--- src/rtl/ysyx_22040386_pkg.sv ---
// Shared constants and FSM encoding for the NPC fetch/PC stage.
package ysyx_22040386_pkg;

  localparam int XLEN = 64;
  localparam logic [XLEN-1:0] RESET_PC   = 64'h0000_0000_8000_0000;
  localparam logic [XLEN-1:0] INST_BYTES = XLEN'(4);

  typedef enum logic [1:0] {
    BOOT = 2'd0,
    REQ  = 2'd1,
    HOLD = 2'd2
  } pc_state_t;

endpackage

--- src/rtl/ysyx_22040386_pc_target.sv ---
// Redirect target adder with JALR LSB clear and 4-byte misalignment flag.
// Latency: purely combinational; no backpressure (no handshake).
module ysyx_22040386_pc_target
  import ysyx_22040386_pkg::*;
(
  input  logic            jalr,
  input  logic [XLEN-1:0] pc_ex,
  input  logic [XLEN-1:0] imm_ex,
  input  logic [XLEN-1:0] rs1_ex,
  output logic [XLEN-1:0] target,
  output logic            misalign
);

  logic [XLEN-1:0] base;
  logic [XLEN-1:0] sum;

  assign base     = jalr ? rs1_ex : pc_ex;
  assign sum      = base + imm_ex;
  assign target   = jalr ? {sum[XLEN-1:1], 1'b0} : sum;
  assign misalign = |target[1:0];

endmodule

--- src/rtl/ysyx_22040386_pc_unit.sv ---
// Fetch PC register, IFU req/ack FSM, redirect buffer, flush/misalign pulses.
// Latency: taken -> target address 1 cycle after the consuming edge; stall or missing ack holds pc and buffers redirects.
module ysyx_22040386_pc_unit
  import ysyx_22040386_pkg::*;
(
  input  logic            clk,
  input  logic            rst,
  input  logic            ex_valid,
  input  logic            Branch,
  input  logic            Jalr,
  input  logic [XLEN-1:0] pc_ex,
  input  logic [XLEN-1:0] imm_ex,
  input  logic [XLEN-1:0] rs1_ex,
  input  logic            stall,
  input  logic            ifu_ack,
  output logic            ifu_req,
  output logic [XLEN-1:0] ifu_addr,
  output logic [XLEN-1:0] pc,
  output logic            flush,
  output logic            misalign
);

  pc_state_t       state;
  pc_state_t       state_nxt;
  logic            pc_upd;
  logic            taken;
  logic            tgt_mis;
  logic [XLEN-1:0] target;
  logic            redir_v;
  logic [XLEN-1:0] redir_pc;
  logic [XLEN-1:0] next_seq;
  logic [XLEN-1:0] pc_nxt;

  ysyx_22040386_pc_target u_target (
    .jalr     (Jalr),
    .pc_ex    (pc_ex),
    .imm_ex   (imm_ex),
    .rs1_ex   (rs1_ex),
    .target   (target),
    .misalign (tgt_mis)
  );

  assign taken    = ex_valid & Branch;
  assign next_seq = redir_v ? redir_pc : pc + INST_BYTES;
  assign pc_nxt   = taken ? target : next_seq;
  assign ifu_req  = (state == REQ);
  assign ifu_addr = pc;

  always_comb begin
    state_nxt = state;
    pc_upd    = 1'b0;
    case (state)
      BOOT: state_nxt = REQ;
      REQ: begin
        // An acked fetch under stall is kept; pc waits in HOLD until release.
        if (ifu_ack) begin
          if (stall) state_nxt = HOLD;
          else       pc_upd    = 1'b1;
        end
      end
      HOLD: begin
        if (!stall) begin
          state_nxt = REQ;
          pc_upd    = 1'b1;
        end
      end
      default: state_nxt = BOOT;
    endcase
  end

  always_ff @(posedge clk) begin
    if (rst) begin
      state    <= BOOT;
      pc       <= RESET_PC;
      redir_v  <= 1'b0;
      redir_pc <= RESET_PC;
      flush    <= 1'b0;
      misalign <= 1'b0;
    end else begin
      state    <= state_nxt;
      flush    <= taken;
      misalign <= taken & tgt_mis;
      if (pc_upd) begin
        pc      <= pc_nxt;
        redir_v <= 1'b0;
      end else if (taken) begin
        redir_v  <= 1'b1;
        redir_pc <= target;
      end
    end
  end

endmodule

--- config.mk ---
export PLATFORM = ihp-sg13g2
export DESIGN_NAME = ysyx_22040386_pc_unit
export DESIGN_NICKNAME = d
export VERILOG_FILES = /design/src/rtl/ysyx_22040386_pkg.sv /design/src/rtl/ysyx_22040386_pc_target.sv /design/src/rtl/ysyx_22040386_pc_unit.sv
export SDC_FILE = /design/constraint.sdc
export NUM_CORES = 1
export LEC_CHECK = 0
export BUFFER_PORTS_ARGS = -buffer_cell sg13g2_buf_2
export CAP_MARGIN = 10
export CORE_MARGIN = 35
export CORE_UTILIZATION = 32
export CTS_BUF_LIST = sg13g2_buf_8
export DETAILED_ROUTE_END_ITERATION = 12
export GPL_TIMING_DRIVEN = 0
export MAX_ROUTING_LAYER = Metal4
export PLACE_DENSITY = 0.63
export SYNTH_ARGS = -nofsm -noshare
export SYNTH_HDL_FRONTEND = slang
export SYNTH_SLANG_ARGS = --single-unit
export TNS_END_PERCENT = 30
--- constraint.sdc ---
create_clock -name clk -period 3.1 [get_ports clk]
set_input_delay 0.31 -clock clk [delete_from_list [all_inputs] [get_ports clk]]
set_output_delay 0.31 -clock clk [all_outputs]
set_load 0.01 [all_outputs]
; Yosys cells after proc, flatten, opt, wreduce, memory -nomap -nowiden
; Cells that the tools add are included.
[classes]
addsub = 2
n_eq_ne = 5
n_mux = 11
bitwise = 3
n_reduce_logical = 5
[ops]
columns = operator, count
row1 = $mux 64, 3
row2 = $add 64x3->64 const B, 1
row3 = $add 64x64->64, 1
row4 = $mux 2, 3
row5 = $ne 2x2->1 const B, 3
row6 = $pmux 2 s3, 1
row7 = $reduce_or 2->1, 2
row8 = $mux 1, 3
row9 = $reduce_and 3->1, 1
row10 = $and 1x1->1, 2
row11 = $eq 2x1->1 const B, 1
row12 = $eq 2x2->1 const B, 1
row13 = $logic_not 2->1, 1
row14 = $pmux 1 s2, 1
row15 = $reduce_and 2->1, 1
row16 = $not 1->1, 1
[totals]
elab_cells = 32
output_inout_bits = 131
reg_bits = 133

; Longest topological paths before layout
; Gate-level depths: netlist (run 1).
[depth]
depth_word = 5
mapped_depth = 23

; Modules after synthesis
; Synthesis (run 1) repeated with hierarchy kept, for this count alone.
[unflattened]
hier_cells = 1768
hier_area_um2 = 22319.5
[by_module_without_submodules]
columns = mod, cells_per_inst, area_per_inst_um2, n_inst
row1 = ysyx_22040386_pc_unit, 1090, 14997.1, 1
row2 = ysyx_22040386_pc_target, 678, 7322.5, 1

; Least setup slack after synthesis (run 1)
; No wires, ideal clock.
[synth_path]
kind = input -> register
from = input Jalr
to = register redir_pc[61]
path_slack_ns = 0.452
arrival_ns = 2.522
setup_ns = 0.126
required_time_ns = 2.974
path_stages = 22
path_buffers = 6
path_cell_list = buf_16 -> mux2_1 -> and2_1 -> buf_1 -> or2_1 -> buf_1 -> nor3_1 -> nand4_1 -> a21oi_2 -> a21o_1 -> buf_2 -> a221oi_1 -> buf_4 -> o21ai_1 -> buf_4 -> a21oi_1 -> o21ai_1 -> o21ai_1 -> a21oi_2 -> or3_1 -> nand3_1 -> a21oi_1
[synth_between]
elab_chain_len = 2
[synth_rtl]
columns = item, line_no
row1 = from (decl), ysyx_22040386_pc_unit.sv:10  ; input logic Jalr,
row2 = $mux 64, ysyx_22040386_pc_target.sv:17  ; assign base = jalr ? rs1_ex : pc_ex;
row3 = $add 64x64->64, ysyx_22040386_pc_target.sv:18  ; assign sum = base + imm_ex;
row4 = to (signal assigned), ysyx_22040386_pc_unit.sv:88  ; redir_pc <= target;
row5 = to (decl), ysyx_22040386_pc_unit.sv:30  ; logic [XLEN-1:0] redir_pc;
; Every way passes these cells.
; A chain may end at the register's enable or synchronous reset.

; Worst setup path after layout (run 1)
[layout_path]
from = input Jalr
to = register pc[44] (netlist: ifu_addr[44])
[layout_between]
elab_chain_len = 3
[layout_rtl]
columns = item, line_no
row1 = $mux 64, ysyx_22040386_pc_target.sv:17
row2 = $add 64x64->64, ysyx_22040386_pc_target.sv:18
row3 = $mux 64, ysyx_22040386_pc_unit.sv:45  ; assign pc_nxt = taken ? target : next_seq;
row4 = to (signal assigned), ysyx_22040386_pc_unit.sv:84  ; pc <= pc_nxt;
row5 = to (decl), ysyx_22040386_pc_unit.sv:18  ; output logic [XLEN-1:0] pc,
; Every way passes these cells.

==> summary.json, run 1 <==
{
  "post_synth_instance_area": {"value": 23900, "unit": "um2"},
  "ctsLongestPathBuffers": {"value": 3},
  "tritoncts": {"value": "built"},
  "violations_in_the_final_reports": {"value": "fanout limit"},
  "number_of_max_slew_violations_in_the_final_report": {"value": 0},
  "cts_inserted_buffers": {"value": 49},
  "grt_util_all_layers": {"value": 12.12, "unit": "%"},
  "floorplan.tapcells": {"value": 0},
  "area_growth_syn_to_layout": {"value": 25.69, "unit": "%"},
  "holdWs": {"value": 210.4, "unit": "ps"},
  "syn-mean-instance-area": {"value": 12.36, "unit": "um2"},
  "clock_sink_count": {"value": 133},
  "post-route-worst-setup-slack": {"value": 156.0, "unit": "ps"},
  "max_cap_violations": {"value": 0},
  "detail_route.drc_violations": {"value": 0},
  "drt_wl_total": {"value": 82550, "unit": "um"},
  "placement.setup.worst_slack": {"value": -1954, "unit": "ps"},
  "clock_period_minus_worst_slack": {"value": 2944, "unit": "ps"},
  "place_congestion": {"value": 0.6954},
  "fin_setup_tns": {"value": 0, "unit": "ps"},
  "finalCoreUtilization": {"value": 40.98, "unit": "%"},
  "final_stage_net_count": {"value": 2745},
  "cp.required": {"value": 3280, "unit": "ps"},
  "synthFlopType": {"value": "sg13g2_dfrbpq_1"},
  "antenna_violations_before_repair": {"value": 0},
  "leakage": {"value": 2818, "unit": "nW"},
  "yosys.cell_types.count": {"value": 38},
  "critical_path_arrival": {"value": 3120, "unit": "ps"},
  "ratio_of_routed_vias_to_standard_cells": {"value": 5.905},
  "initial_core_util": {"value": 32.61, "unit": "%"},
  "timing.critical_path.from_type": {"value": "input pin"},
  "dr_total_vias": {"value": 15051},
  "timing.final.crit_share": {"value": 94.97, "unit": "%"},
  "first_global_vias": {"value": 14946},
  "fp.dieW": {"value": 343.3, "unit": "um"},
  "io_buffers": {"value": 282},
  "gr-total-overflow": {"value": 0},
  "critical_path_end_type": {"value": "flop"},
  "vdd_ir_max": {"value": 8436, "unit": "uV"},
  "final.fill_count": {"value": 4887},
  "yosys_warnings": {"value": 1},
  "finalClockSkew": {"value": 14.66, "unit": "ps"},
  "timing.fmax": {"value": 0.3397, "unit": "GHz"},
  "powerDensity": {"value": 190.6, "unit": "nW/um2"},
  "dpl.hpwl": {"value": 71050, "unit": "um"},
  "diodes_inserted": {"value": 0},
  "final_common_cell": {"value": "sg13g2_buf_1"},
  "clock_pin_slew_reported_for_the_worst_setup_and_hold_paths_after_clock_tree_synthesis": {"value": 20, "unit": "ps"},
  "most-common-layout-cells": {"value": "sg13g2_buf_1, sg13g2_buf_2, sg13g2_nor2_1"},
  "timing.final.hold_violations": {"value": 0},
  "synthCells": {"value": 1934},
  "crit_type": {"value": "input pin to flop"},
  "detail_route.first_pass.iterations": {"value": 5},
  "grt_max_degree": {"value": 17},
  "setup-violations-final": {"value": 0},
  "io_pins": {"value": 330},
  "grt_pass1_wl": {"value": 114900, "unit": "um"},
  "status": {"value": "finished with violations"},
  "clock_tree.htree_level_count": {"value": 5},
  "yosysSeqAreaShare": {"value": 27.26, "unit": "%"},
  "power": {"value": 5.727, "unit": "mW"},
  "tightest_hold_check_type": {"value": "input pin to flop"},
  "root_buffer_master": {"value": "sg13g2_buf_8"},
  "avgRoutedWirePerCell": {"value": 32.39, "unit": "um"},
  "synth_seq_cells": {"value": 133},
  "layout-drive-gt1-share": {"value": 17.26, "unit": "%"},
  "worst_path_maximum_fanout": {"value": 8},
  "route.antenna.remaining_nets": {"value": 0},
  "die-height": {"value": 343.3, "unit": "um"},
  "placeableCoreArea": {"value": 73300, "unit": "um2"},
  "initialDrtViolationCount": {"value": 950},
  "worstMarginPinSlew": {"value": 334.1, "unit": "ps"},
  "timing.max_slew.rel_slack": {"value": 86.68, "unit": "%"},
  "num_rows": {"value": 71},
  "postCtsHoldBufs": {"value": 0},
  "dieArea": {"value": 117900, "unit": "um2"},
  "worst_skew_pair.late_latency": {"value": 320, "unit": "ps"},
  "max_fanout_violation_count": {"value": 1}
}
cells in the mapped netlist, types with 27 or more instances:
| cell type | count | area (um2) |
|---|---|---|
| sg13g2_xnor2_1 | 123 | 1785 |
| sg13g2_a21oi_1 | 189 | 1715 |
| sg13g2_nor3_1 | 62 | 562.5 |
| sg13g2_a21o_1 | 37 | 469.9 |
| sg13g2_and2_1 | 32 | 290.3 |
| sg13g2_o21ai_1 | 175 | 1588 |
| sg13g2_nand3_1 | 46 | 417.3 |
| sg13g2_inv_1 | 46 | 250.4 |
| sg13g2_dfrbpq_1 | 133 | 6516 |
| sg13g2_or2_1 | 29 | 263.1 |
| sg13g2_buf_2 | 27 | 244.9 |
| sg13g2_nand2_1 | 193 | 1401 |
| sg13g2_buf_1 | 264 | 1916 |
| sg13g2_a221oi_1 | 30 | 435.5 |
| sg13g2_mux2_1 | 67 | 1216 |
| sg13g2_xor2_1 | 46 | 667.7 |
| sg13g2_nor2_1 | 265 | 1923 |
stage by stage:
| stage | std cells | area (um2) |
|---|---|---|
| 3_5_place_dp | 2428 | 28000 |
| 6_report | 2549 | 30040 |
| 5_1_grt | 2549 | 30040 |
| 3_3_place_gp | 2348 | 27420 |
| 2_1_floorplan | 2066 | 24860 |
| 4_1_cts | 2506 | 29510 |
registers in the layout (all words and copies together), names as in the netlist:
signal and count:
misalign 1, state 2, redir_v 1, flush 1
redir_pc 64, ifu_addr 64
where the power goes:
group / internal (mW) / total [mW] / switching (mW)
Clock: 1.16 / 1.75 / 0.588
Combinational: 0.589 / 1.47 / 0.877
Sequential: 2.46 / 2.51 / 0.0523
worst max-delay path, stage by stage:
cell,delay [ps]
sg13g2_buf_16,60
sg13g2_buf_16,80
sg13g2_buf_16,80
sg13g2_buf_16,80
sg13g2_buf_16,80
sg13g2_buf_16,70
sg13g2_buf_16,80
sg13g2_mux2_2,160
sg13g2_a21o_1,120
sg13g2_a22oi_1,90
sg13g2_o21ai_1,100
sg13g2_a22oi_1,130
sg13g2_buf_1,100
sg13g2_buf_1,70
sg13g2_buf_1,90
sg13g2_nand2_1,60
sg13g2_o21ai_1,40
sg13g2_buf_2,110
sg13g2_nand2_2,60
sg13g2_a221oi_1,200
sg13g2_o21ai_1,110
sg13g2_a21oi_2,80
sg13g2_a21o_1,150
sg13g2_o21ai_1,90
sg13g2_xnor2_1,170
sg13g2_o21ai_1,230
sg13g2_a21oi_1,110
layout make-up:
| cell class | instances | area [um2] | area share (%) |
|---|---|---|---|
| inverters | 46 | 250.4 | 0.8335 |
| repair buffers | 431 | 3847 | 12.80 |
| tie cells | 133 | 965.3 | 3.213 |
| flip-flops and latches | 133 | 6523 | 21.71 |
| clock buffers | 49 | 1156 | 3.847 |
| clock inverters | 5 | 27.22 | 0.09060 |
| plain buffers | 311 | 2680 | 8.921 |
| multi-input cells | 1441 | 14590 | 48.58 |
repair_timing:
| action | CTS | global route |
|---|---|---|
| setup buffers | 24 | 48 |
| pin swaps | 15 | 57 |
| gates resized for setup | 29 | 28 |
| gates cloned | 0 | 0 |
| endpoints found under the setup margin | 74 | 40 |
layer usage:
layer	share of wire (%)	vias to the layer above	routed length, um	global-route usage [%]
Metal5	0	-	0	-
Metal4	6.6	0	5476	0.9200
Metal3	46	634	37570	14.59
Metal2	48	6831	39510	20.23
Metal1	-	7586	-	-
kinds of logic (layout without fill, tap and decap cells):
logic type,count (synthesis),in the layout,share of synthesized area (%)
other,1,133,0.03037
AND/OR/NAND/NOR,749,749,26.25
AO/OA/AOI/OAI,454,454,18.69
XOR/XNOR,169,169,10.26
multiplexers,69,69,5.253
buffers and inverters,359,842,12.25
flip-flops,133,133,27.26
path summary, 6_finish.rpt:
path / startpoint / to / slack, ps / cells past startpoint
setup reg to reg: ifu_addr[2] / ifu_addr[53] / 200 / 20
setup / recovery: Jalr / ifu_addr[44] / 160 / 27
hold / removal: stall / state[1] / 210 / 3
hold reg to reg: redir_pc[44] / redir_pc[44] / 300 / 2
(Power assumes the default switching activity.)
==> inputs of run 2 (changes only) <==
--- a/config.mk
+++ b/config.mk
@@ -7,7 +7,6 @@
 export LEC_CHECK = 0
 export BUFFER_PORTS_ARGS = -buffer_cell sg13g2_buf_2
 export CAP_MARGIN = 10
-export CORE_MARGIN = 35
 export CORE_UTILIZATION = 32
 export CTS_BUF_LIST = sg13g2_buf_8
 export DETAILED_ROUTE_END_ITERATION = 12
==> summary.json, run 2 (synthesis results as in run 1) <==
{
  "power.net_switching": {"value": 1.530, "unit": "mW"},
  "critical_path_end_type": {"value": "flop"},
  "ctsLongestPathBuffers": {"value": 3},
  "drt_wl_total": {"value": 76770, "unit": "um"},
  "rsz0062_at_grt": {"value": "true"},
  "timing.critical_path.from_type": {"value": "input pin"},
  "violations_in_the_final_reports": {"value": "fanout limit"},
  "initial_core_util": {"value": 32.66, "unit": "%"},
  "swShare": {"value": 26.69, "unit": "%"},
  "timing.final.hold_violations": {"value": 0},
  "detail_route.drc_violations": {"value": 0},
  "tightest_hold_check_type": {"value": "input pin to flop"},
  "most-common-layout-cells": {"value": "sg13g2_buf_1, sg13g2_buf_2, sg13g2_nor2_1"},
  "powerDensity": {"value": 191.1, "unit": "nW/um2"},
  "grt_util_all_layers": {"value": 13.94, "unit": "%"},
  "detail_route.first_pass.iterations": {"value": 5},
  "critical_path_arrival": {"value": 3070, "unit": "ps"},
  "timing.final.crit_share": {"value": 94.13, "unit": "%"},
  "fp.dieW": {"value": 308.3, "unit": "um"},
  "timing.max_slew.rel_slack": {"value": 85.58, "unit": "%"},
  "num_rows": {"value": 71},
  "reg2reg_to": {"value": "ifu_addr[53]"},
  "finalClockSkew": {"value": 6.980, "unit": "ps"},
  "clock_tree.htree_level_count": {"value": 5},
  "layout-drive-gt1-share": {"value": 16.93, "unit": "%"},
  "area_growth_syn_to_layout": {"value": 25.47, "unit": "%"},
  "worst_path_dominant_cell_family": {"value": "compound AO/OA/AOI/OAI gates"},
  "grt_pass1_wl": {"value": 109300, "unit": "um"},
  "worst_path_maximum_fanout": {"value": 7},
  "p_comb_share": {"value": 25.3, "unit": "%"},
  "timing.fmax": {"value": 0.3427, "unit": "GHz"},
  "gr-total-overflow": {"value": 0},
  "io_buffers": {"value": 282},
  "io_pins": {"value": 330},
  "avgRoutedWirePerCell": {"value": 30.08, "unit": "um"},
  "cts_inserted_buffers": {"value": 49},
  "clock_sink_count": {"value": 133},
  "max_fanout_violation_count": {"value": 1},
  "first_global_vias": {"value": 14818},
  "diodes_inserted": {"value": 0},
  "dpl.cell_count": {"value": 2428},
  "crit_type": {"value": "input pin to flop"},
  "critical_path_cell_count": {"value": 26},
  "max_cap_violations": {"value": 0},
  "route.antenna.remaining_nets": {"value": 0},
  "number_of_max_slew_violations_in_the_final_report": {"value": 0},
  "critPathMostFrequentCell": {"value": "sg13g2_buf_16"},
  "power": {"value": 5.732, "unit": "mW"},
  "cp_slowest_stage_delay": {"value": 190, "unit": "ps"},
  "placeableCoreArea": {"value": 73170, "unit": "um2"},
  "vdd_ir_max": {"value": 7066, "unit": "uV"},
  "dr_total_vias": {"value": 15170},
  "worst-r2r-setup-slack": {"value": 190, "unit": "ps"},
  "initialDrtViolationCount": {"value": 1106},
  "tritoncts": {"value": "built"},
  "antenna_violations_before_repair": {"value": 0},
  "postCtsHoldBufs": {"value": 0},
  "clock_pin_slew_reported_for_the_worst_setup_and_hold_paths_after_clock_tree_synthesis": {"value": 20, "unit": "ps"},
  "clock_period_minus_worst_slack": {"value": 2918, "unit": "ps"},
  "place_congestion": {"value": 0.6866},
  "leakage": {"value": 2820, "unit": "nW"},
  "critPathLaunch": {"value": "Jalr"},
  "cp.required": {"value": 3260, "unit": "ps"},
  "critical_path.reg2reg.startpoint": {"value": "ifu_addr[4]"},
  "holdWs": {"value": 210.3, "unit": "ps"},
  "worst_skew_pair.late_latency": {"value": 310, "unit": "ps"},
  "intPower": {"value": 4.199, "unit": "mW"},
  "final_common_cell": {"value": "sg13g2_buf_1"},
  "critical_path_sink": {"value": "ifu_addr[56]"},
  "status": {"value": "finished with violations"},
  "final_stage_net_count": {"value": 2748},
  "cp.buffers_inverters": {"value": 13},
  "stdcell_count": {"value": 2552},
  "worst_path_max_delay_cell": {"value": "sg13g2_nand4_1"},
  "ff2ff_path_depth": {"value": 20},
  "dpl.hpwl": {"value": 64810, "unit": "um"},
  "ratio_of_routed_vias_to_standard_cells": {"value": 5.944},
  "worstMarginPinSlew": {"value": 361.5, "unit": "ps"},
  "root_buffer_master": {"value": "sg13g2_buf_8"},
  "seq_power_share": {"value": 43.8, "unit": "%"},
  "setup-violations-final": {"value": 0},
  "grt_max_degree": {"value": 17},
  "dieArea": {"value": 95050, "unit": "um2"},
  "die-height": {"value": 308.3, "unit": "um"},
  "floorplan.tapcells": {"value": 0},
  "clkPwrFrac": {"value": 30.9, "unit": "%"}
}
-- run 2: cell count changes in the layout (fill, tap and decap cells not counted), moves of 3 or more --
cell,before,now
sg13g2_a21oi_1,184,187
sg13g2_a21oi_2,8,5
sg13g2_buf_4,10,14
sg13g2_buf_8,63,59
sg13g2_dfrbpq_1,129,132
sg13g2_dfrbpq_2,4,1
-- run 2: how the worst min path moves through the flow --
stage                 start            to  cells after the start
6_report              stall      state[1]                      3
5_1_grt               stall      state[1]                      3
4_1_cts               stall      state[1]                      3
3_5_place_dp   redir_pc[58]  redir_pc[58]                      2
3_3_place_gp   redir_pc[44]  redir_pc[44]                      2
2_1_floorplan  redir_pc[58]  redir_pc[58]                      2
-- run 2: power groups by stage --
stage                     Combinational (mW)  Sequential [mW]  Clock [mW]
after detailed placement                1.38             2.53           0
after global routing                    1.59             2.52        1.85
after CTS                               1.41             2.51        1.76
final                                   1.45             2.51        1.77
after floorplan                        0.879             2.51           0
after global placement                  1.32             2.53           0
-- run 2: final cells by class --
cell class | instances | area (um2)
Clock inverter | 5 | 27.22
Sequential cell | 133 | 6517
Timing Repair Buffer | 433 | 3845
Inverter | 46 | 250.4
Clock buffer | 49 | 1156
Multi-Input combinational cell | 1441 | 14560
Tie cell | 133 | 965.3
Buffer | 312 | 2669
Fill cell | 4819 | 43180
-- run 2: metal layers --
| metal | share of wire [%] | vias to the layer above | wire length, um | track usage (%) |
|---|---|---|---|---|
| Metal4 | 6.4 | 0 | 4893 | 0.7366 |
| Metal5 | 0 | - | 0 | - |
| Metal2 | 49 | 7007 | 37840 | 24.31 |
| Metal1 | - | 7583 | - | - |
| Metal3 | 44 | 580 | 34040 | 16.23 |
-- run 2: timing repair --
action / CTS / global route
setup buffers: 19 / 52
resized for setup: 26 / 18
setup endpoints to repair: 72 / 34
pin swaps: 15 / 38
gates cloned: 0 / 0
-- run 2: stage by stage --
step | setup WS, ps | cell area, um2 | setup TNS (ps) | utilization (%)
2_1_floorplan | 451.5 | 24860 | 0 | -
3_3_place_gp | -174.6 | 27420 | -1264 | 37.47
3_5_place_dp | -1881 | 28000 | -83270 | 38.26
4_1_cts | 2.667 | 29450 | 0 | 40.25
5_1_grt | -25.06 | 29990 | -93.10 | 40.98
6_report | 181.9 | 29990 | 0 | 40.98
-- run 2: worst min-delay path: stages --
cell           delay, ps
sg13g2_buf_1          90
sg13g2_inv_1          40
sg13g2_nor3_1         40
==> inputs of run 3 (changes only) <==
--- a/config.mk
+++ b/config.mk
@@ -7,12 +7,14 @@
 export LEC_CHECK = 0
 export BUFFER_PORTS_ARGS = -buffer_cell sg13g2_buf_2
 export CAP_MARGIN = 10
+export CELL_PAD_IN_SITES_DETAIL_PLACEMENT = 0
+export CELL_PAD_IN_SITES_GLOBAL_PLACEMENT = 2
 export CORE_UTILIZATION = 32
 export CTS_BUF_LIST = sg13g2_buf_8
 export DETAILED_ROUTE_END_ITERATION = 12
 export GPL_TIMING_DRIVEN = 0
 export MAX_ROUTING_LAYER = Metal4
-export PLACE_DENSITY = 0.63
+export PLACE_DENSITY = 0.91
 export SYNTH_ARGS = -nofsm -noshare
 export SYNTH_HDL_FRONTEND = slang
 export SYNTH_SLANG_ARGS = --single-unit
==> summary.json, run 3 (synthesis results as in run 1) <==
{
  "power.net_switching": {"value": 1.543, "unit": "mW"},
  "detail_route.drc_violations": {"value": 0},
  "timing.final.hold_violations": {"value": 0},
  "grt_pass1_wl": {"value": 110800, "unit": "um"},
  "root_buffer_master": {"value": "sg13g2_buf_8"},
  "first_global_vias": {"value": 15056},
  "detail_route.first_pass.iterations": {"value": 4},
  "finalClockSkew": {"value": 11.28, "unit": "ps"},
  "holdWs": {"value": 208.1, "unit": "ps"},
  "floorplan.tapcells": {"value": 0},
  "intPower": {"value": 4.208, "unit": "mW"},
  "clock_tree.htree_level_count": {"value": 5},
  "dieArea": {"value": 95050, "unit": "um2"},
  "status": {"value": "finished with violations"},
  "dr_total_vias": {"value": 14867},
  "tightest_hold_check_type": {"value": "input pin to flop"},
  "diodes_inserted": {"value": 0},
  "final.fill_count": {"value": 4797},
  "clkPwrFrac": {"value": 30.9, "unit": "%"},
  "initialDrtViolationCount": {"value": 769},
  "timing.fmax": {"value": 0.3377, "unit": "GHz"},
  "cts_inserted_buffers": {"value": 49},
  "gr-total-overflow": {"value": 0},
  "num_rows": {"value": 71},
  "post_dp_cell_area": {"value": 28000, "unit": "um2"},
  "final_area": {"value": 30080, "unit": "um2"},
  "p_comb_share": {"value": 25.5, "unit": "%"},
  "avgRoutedWirePerCell": {"value": 30.53, "unit": "um"},
  "violations_in_the_final_reports": {"value": "fanout limit"},
  "postCtsHoldBufs": {"value": 0},
  "swShare": {"value": 26.82, "unit": "%"},
  "worst_path_maximum_fanout": {"value": 6},
  "initial_core_util": {"value": 32.66, "unit": "%"},
  "grt_util_all_layers": {"value": 14.25, "unit": "%"},
  "clock_period_minus_worst_slack": {"value": 2961, "unit": "ps"},
  "number_of_max_slew_violations_in_the_final_report": {"value": 0},
  "die-height": {"value": 308.3, "unit": "um"},
  "ctsLongestPathBuffers": {"value": 3},
  "cp.required": {"value": 3280, "unit": "ps"},
  "drt_wl_total": {"value": 77830, "unit": "um"},
  "clock_pin_slew_reported_for_the_worst_setup_and_hold_paths_after_clock_tree_synthesis": {"value": 30, "unit": "ps"},
  "stdcell_count": {"value": 2549},
  "layout-drive-gt1-share": {"value": 17.26, "unit": "%"},
  "area_growth_syn_to_layout": {"value": 25.84, "unit": "%"},
  "io_buffers": {"value": 282},
  "final_common_cell": {"value": "sg13g2_buf_1"},
  "tritoncts": {"value": "built"},
  "timing.critical_path.from_type": {"value": "flop"},
  "antenna_violations_before_repair": {"value": 0},
  "setup-violations-final": {"value": 0},
  "seq_power_share": {"value": 43.6, "unit": "%"},
  "grt_max_degree": {"value": 17},
  "critical_path_arrival": {"value": 3150, "unit": "ps"},
  "critical_path_end_type": {"value": "flop"},
  "final_stage_net_count": {"value": 2745},
  "clock_sink_count": {"value": 133},
  "dpl.hpwl": {"value": 65620, "unit": "um"},
  "most-common-layout-cells": {"value": "sg13g2_buf_1, sg13g2_buf_2, sg13g2_nor2_1"},
  "max_fanout_violation_count": {"value": 1},
  "fp.dieW": {"value": 308.3, "unit": "um"},
  "power": {"value": 5.753, "unit": "mW"},
  "powerDensity": {"value": 191.3, "unit": "nW/um2"},
  "worstMarginPinSlew": {"value": 328.3, "unit": "ps"},
  "worst_skew_pair.late_latency": {"value": 310, "unit": "ps"},
  "metal2_routed_wirelength_after_detailed_routing": {"value": 38320, "unit": "um"},
  "leakage": {"value": 2821, "unit": "nW"},
  "routed.top_layer": {"value": "Metal4"},
  "ratio_of_routed_vias_to_standard_cells": {"value": 5.832},
  "io_pins": {"value": 330},
  "max_cap_violations": {"value": 0},
  "crit_type": {"value": "flop to flop"},
  "timing.final.crit_share": {"value": 95.52, "unit": "%"},
  "metal3_wirelength": {"value": 35860, "unit": "um"},
  "place_congestion": {"value": 0.6775},
  "vdd_ir_max": {"value": 10140, "unit": "uV"},
  "placeableCoreArea": {"value": 73170, "unit": "um2"},
  "rsz0062_at_grt": {"value": "true"},
  "dr_wl_metal4": {"value": 3657, "unit": "um"},
  "dpl.cell_count": {"value": 2428},
  "route.antenna.remaining_nets": {"value": 0},
  "timing.max_slew.rel_slack": {"value": 86.91, "unit": "%"}
}
-- run 3: layout make-up --
type	count	area, um2	area share, %
multi-input combinational	1441	14590	48.51
timing repair buffer	430	3863	12.84
clock buffer	49	1156	3.843
buffer	312	2709	9.006
clock inverter	5	27.22	0.09049
tie	133	965.3	3.209
inverter	46	250.4	0.8325
sequential	133	6516	21.66
-- run 3: metrics by stage --
stage	setup TNS [ps]	utilization (%)	worst slack, ps
floorplan	0	-	451.5
detailed placement	-78210	38.26	-1935
global route	-83.32	41.11	-42.79
global placement	-1432	37.47	-180.5
CTS	0	40.29	2.867
finish	0	41.11	138.9
-- run 3: path summary, 6_finish.rpt --
check	startpoint	to	slack, ps	cells past startpoint
worst min-delay path	stall	state[1]	210	3
worst max register to register	ifu_addr[2]	ifu_addr[38]	140	20
worst max-delay path	ifu_addr[2]	ifu_addr[38]	140	20
worst min register to register	redir_pc[58]	redir_pc[58]	300	2
-- run 3: power by group through the flow --
stage | Combinational (mW) | Clock (mW) | Sequential (mW)
2_1_floorplan | 0.879 | 0 | 2.51
3_3_place_gp | 1.33 | 0 | 2.53
3_5_place_dp | 1.39 | 0 | 2.53
4_1_cts | 1.42 | 1.77 | 2.51
5_1_grt | 1.62 | 1.86 | 2.52
6_report | 1.47 | 1.78 | 2.51
-- run 3: what timing repair did --
action                                  CTS  global route
setup buffers                            16            52
endpoints found under the setup margin   64            34
resized for setup                        33            21
hold endpoints to repair                  0             0
pin swaps                                20            48
-- run 3: per-layer routing --
layer	track usage (%)	vias up
Metal5	-	-
Metal4	0.2232	0
Metal3	17.58	442
Metal2	24.14	6850
Metal1	-	7575
-- run 3: critical path, stage by stage, from the launching register on --
cell             delay (ps)
sg13g2_dfrbpq_1         250
sg13g2_buf_8            120
sg13g2_and4_1           140
sg13g2_buf_2            100
sg13g2_nand4_1          130
sg13g2_buf_2            120
sg13g2_nor3_2           150
sg13g2_and3_1           170
sg13g2_nand4_1          120
sg13g2_buf_2            120
sg13g2_nor4_2           110
sg13g2_buf_2            140
sg13g2_and4_1           190
sg13g2_and2_1           100
sg13g2_buf_1            140
sg13g2_nand2_1           80
sg13g2_nor3_1           230
sg13g2_a221oi_1          90
sg13g2_a21oi_1          180
sg13g2_nand2_1           90
sg13g2_a21oi_1           80
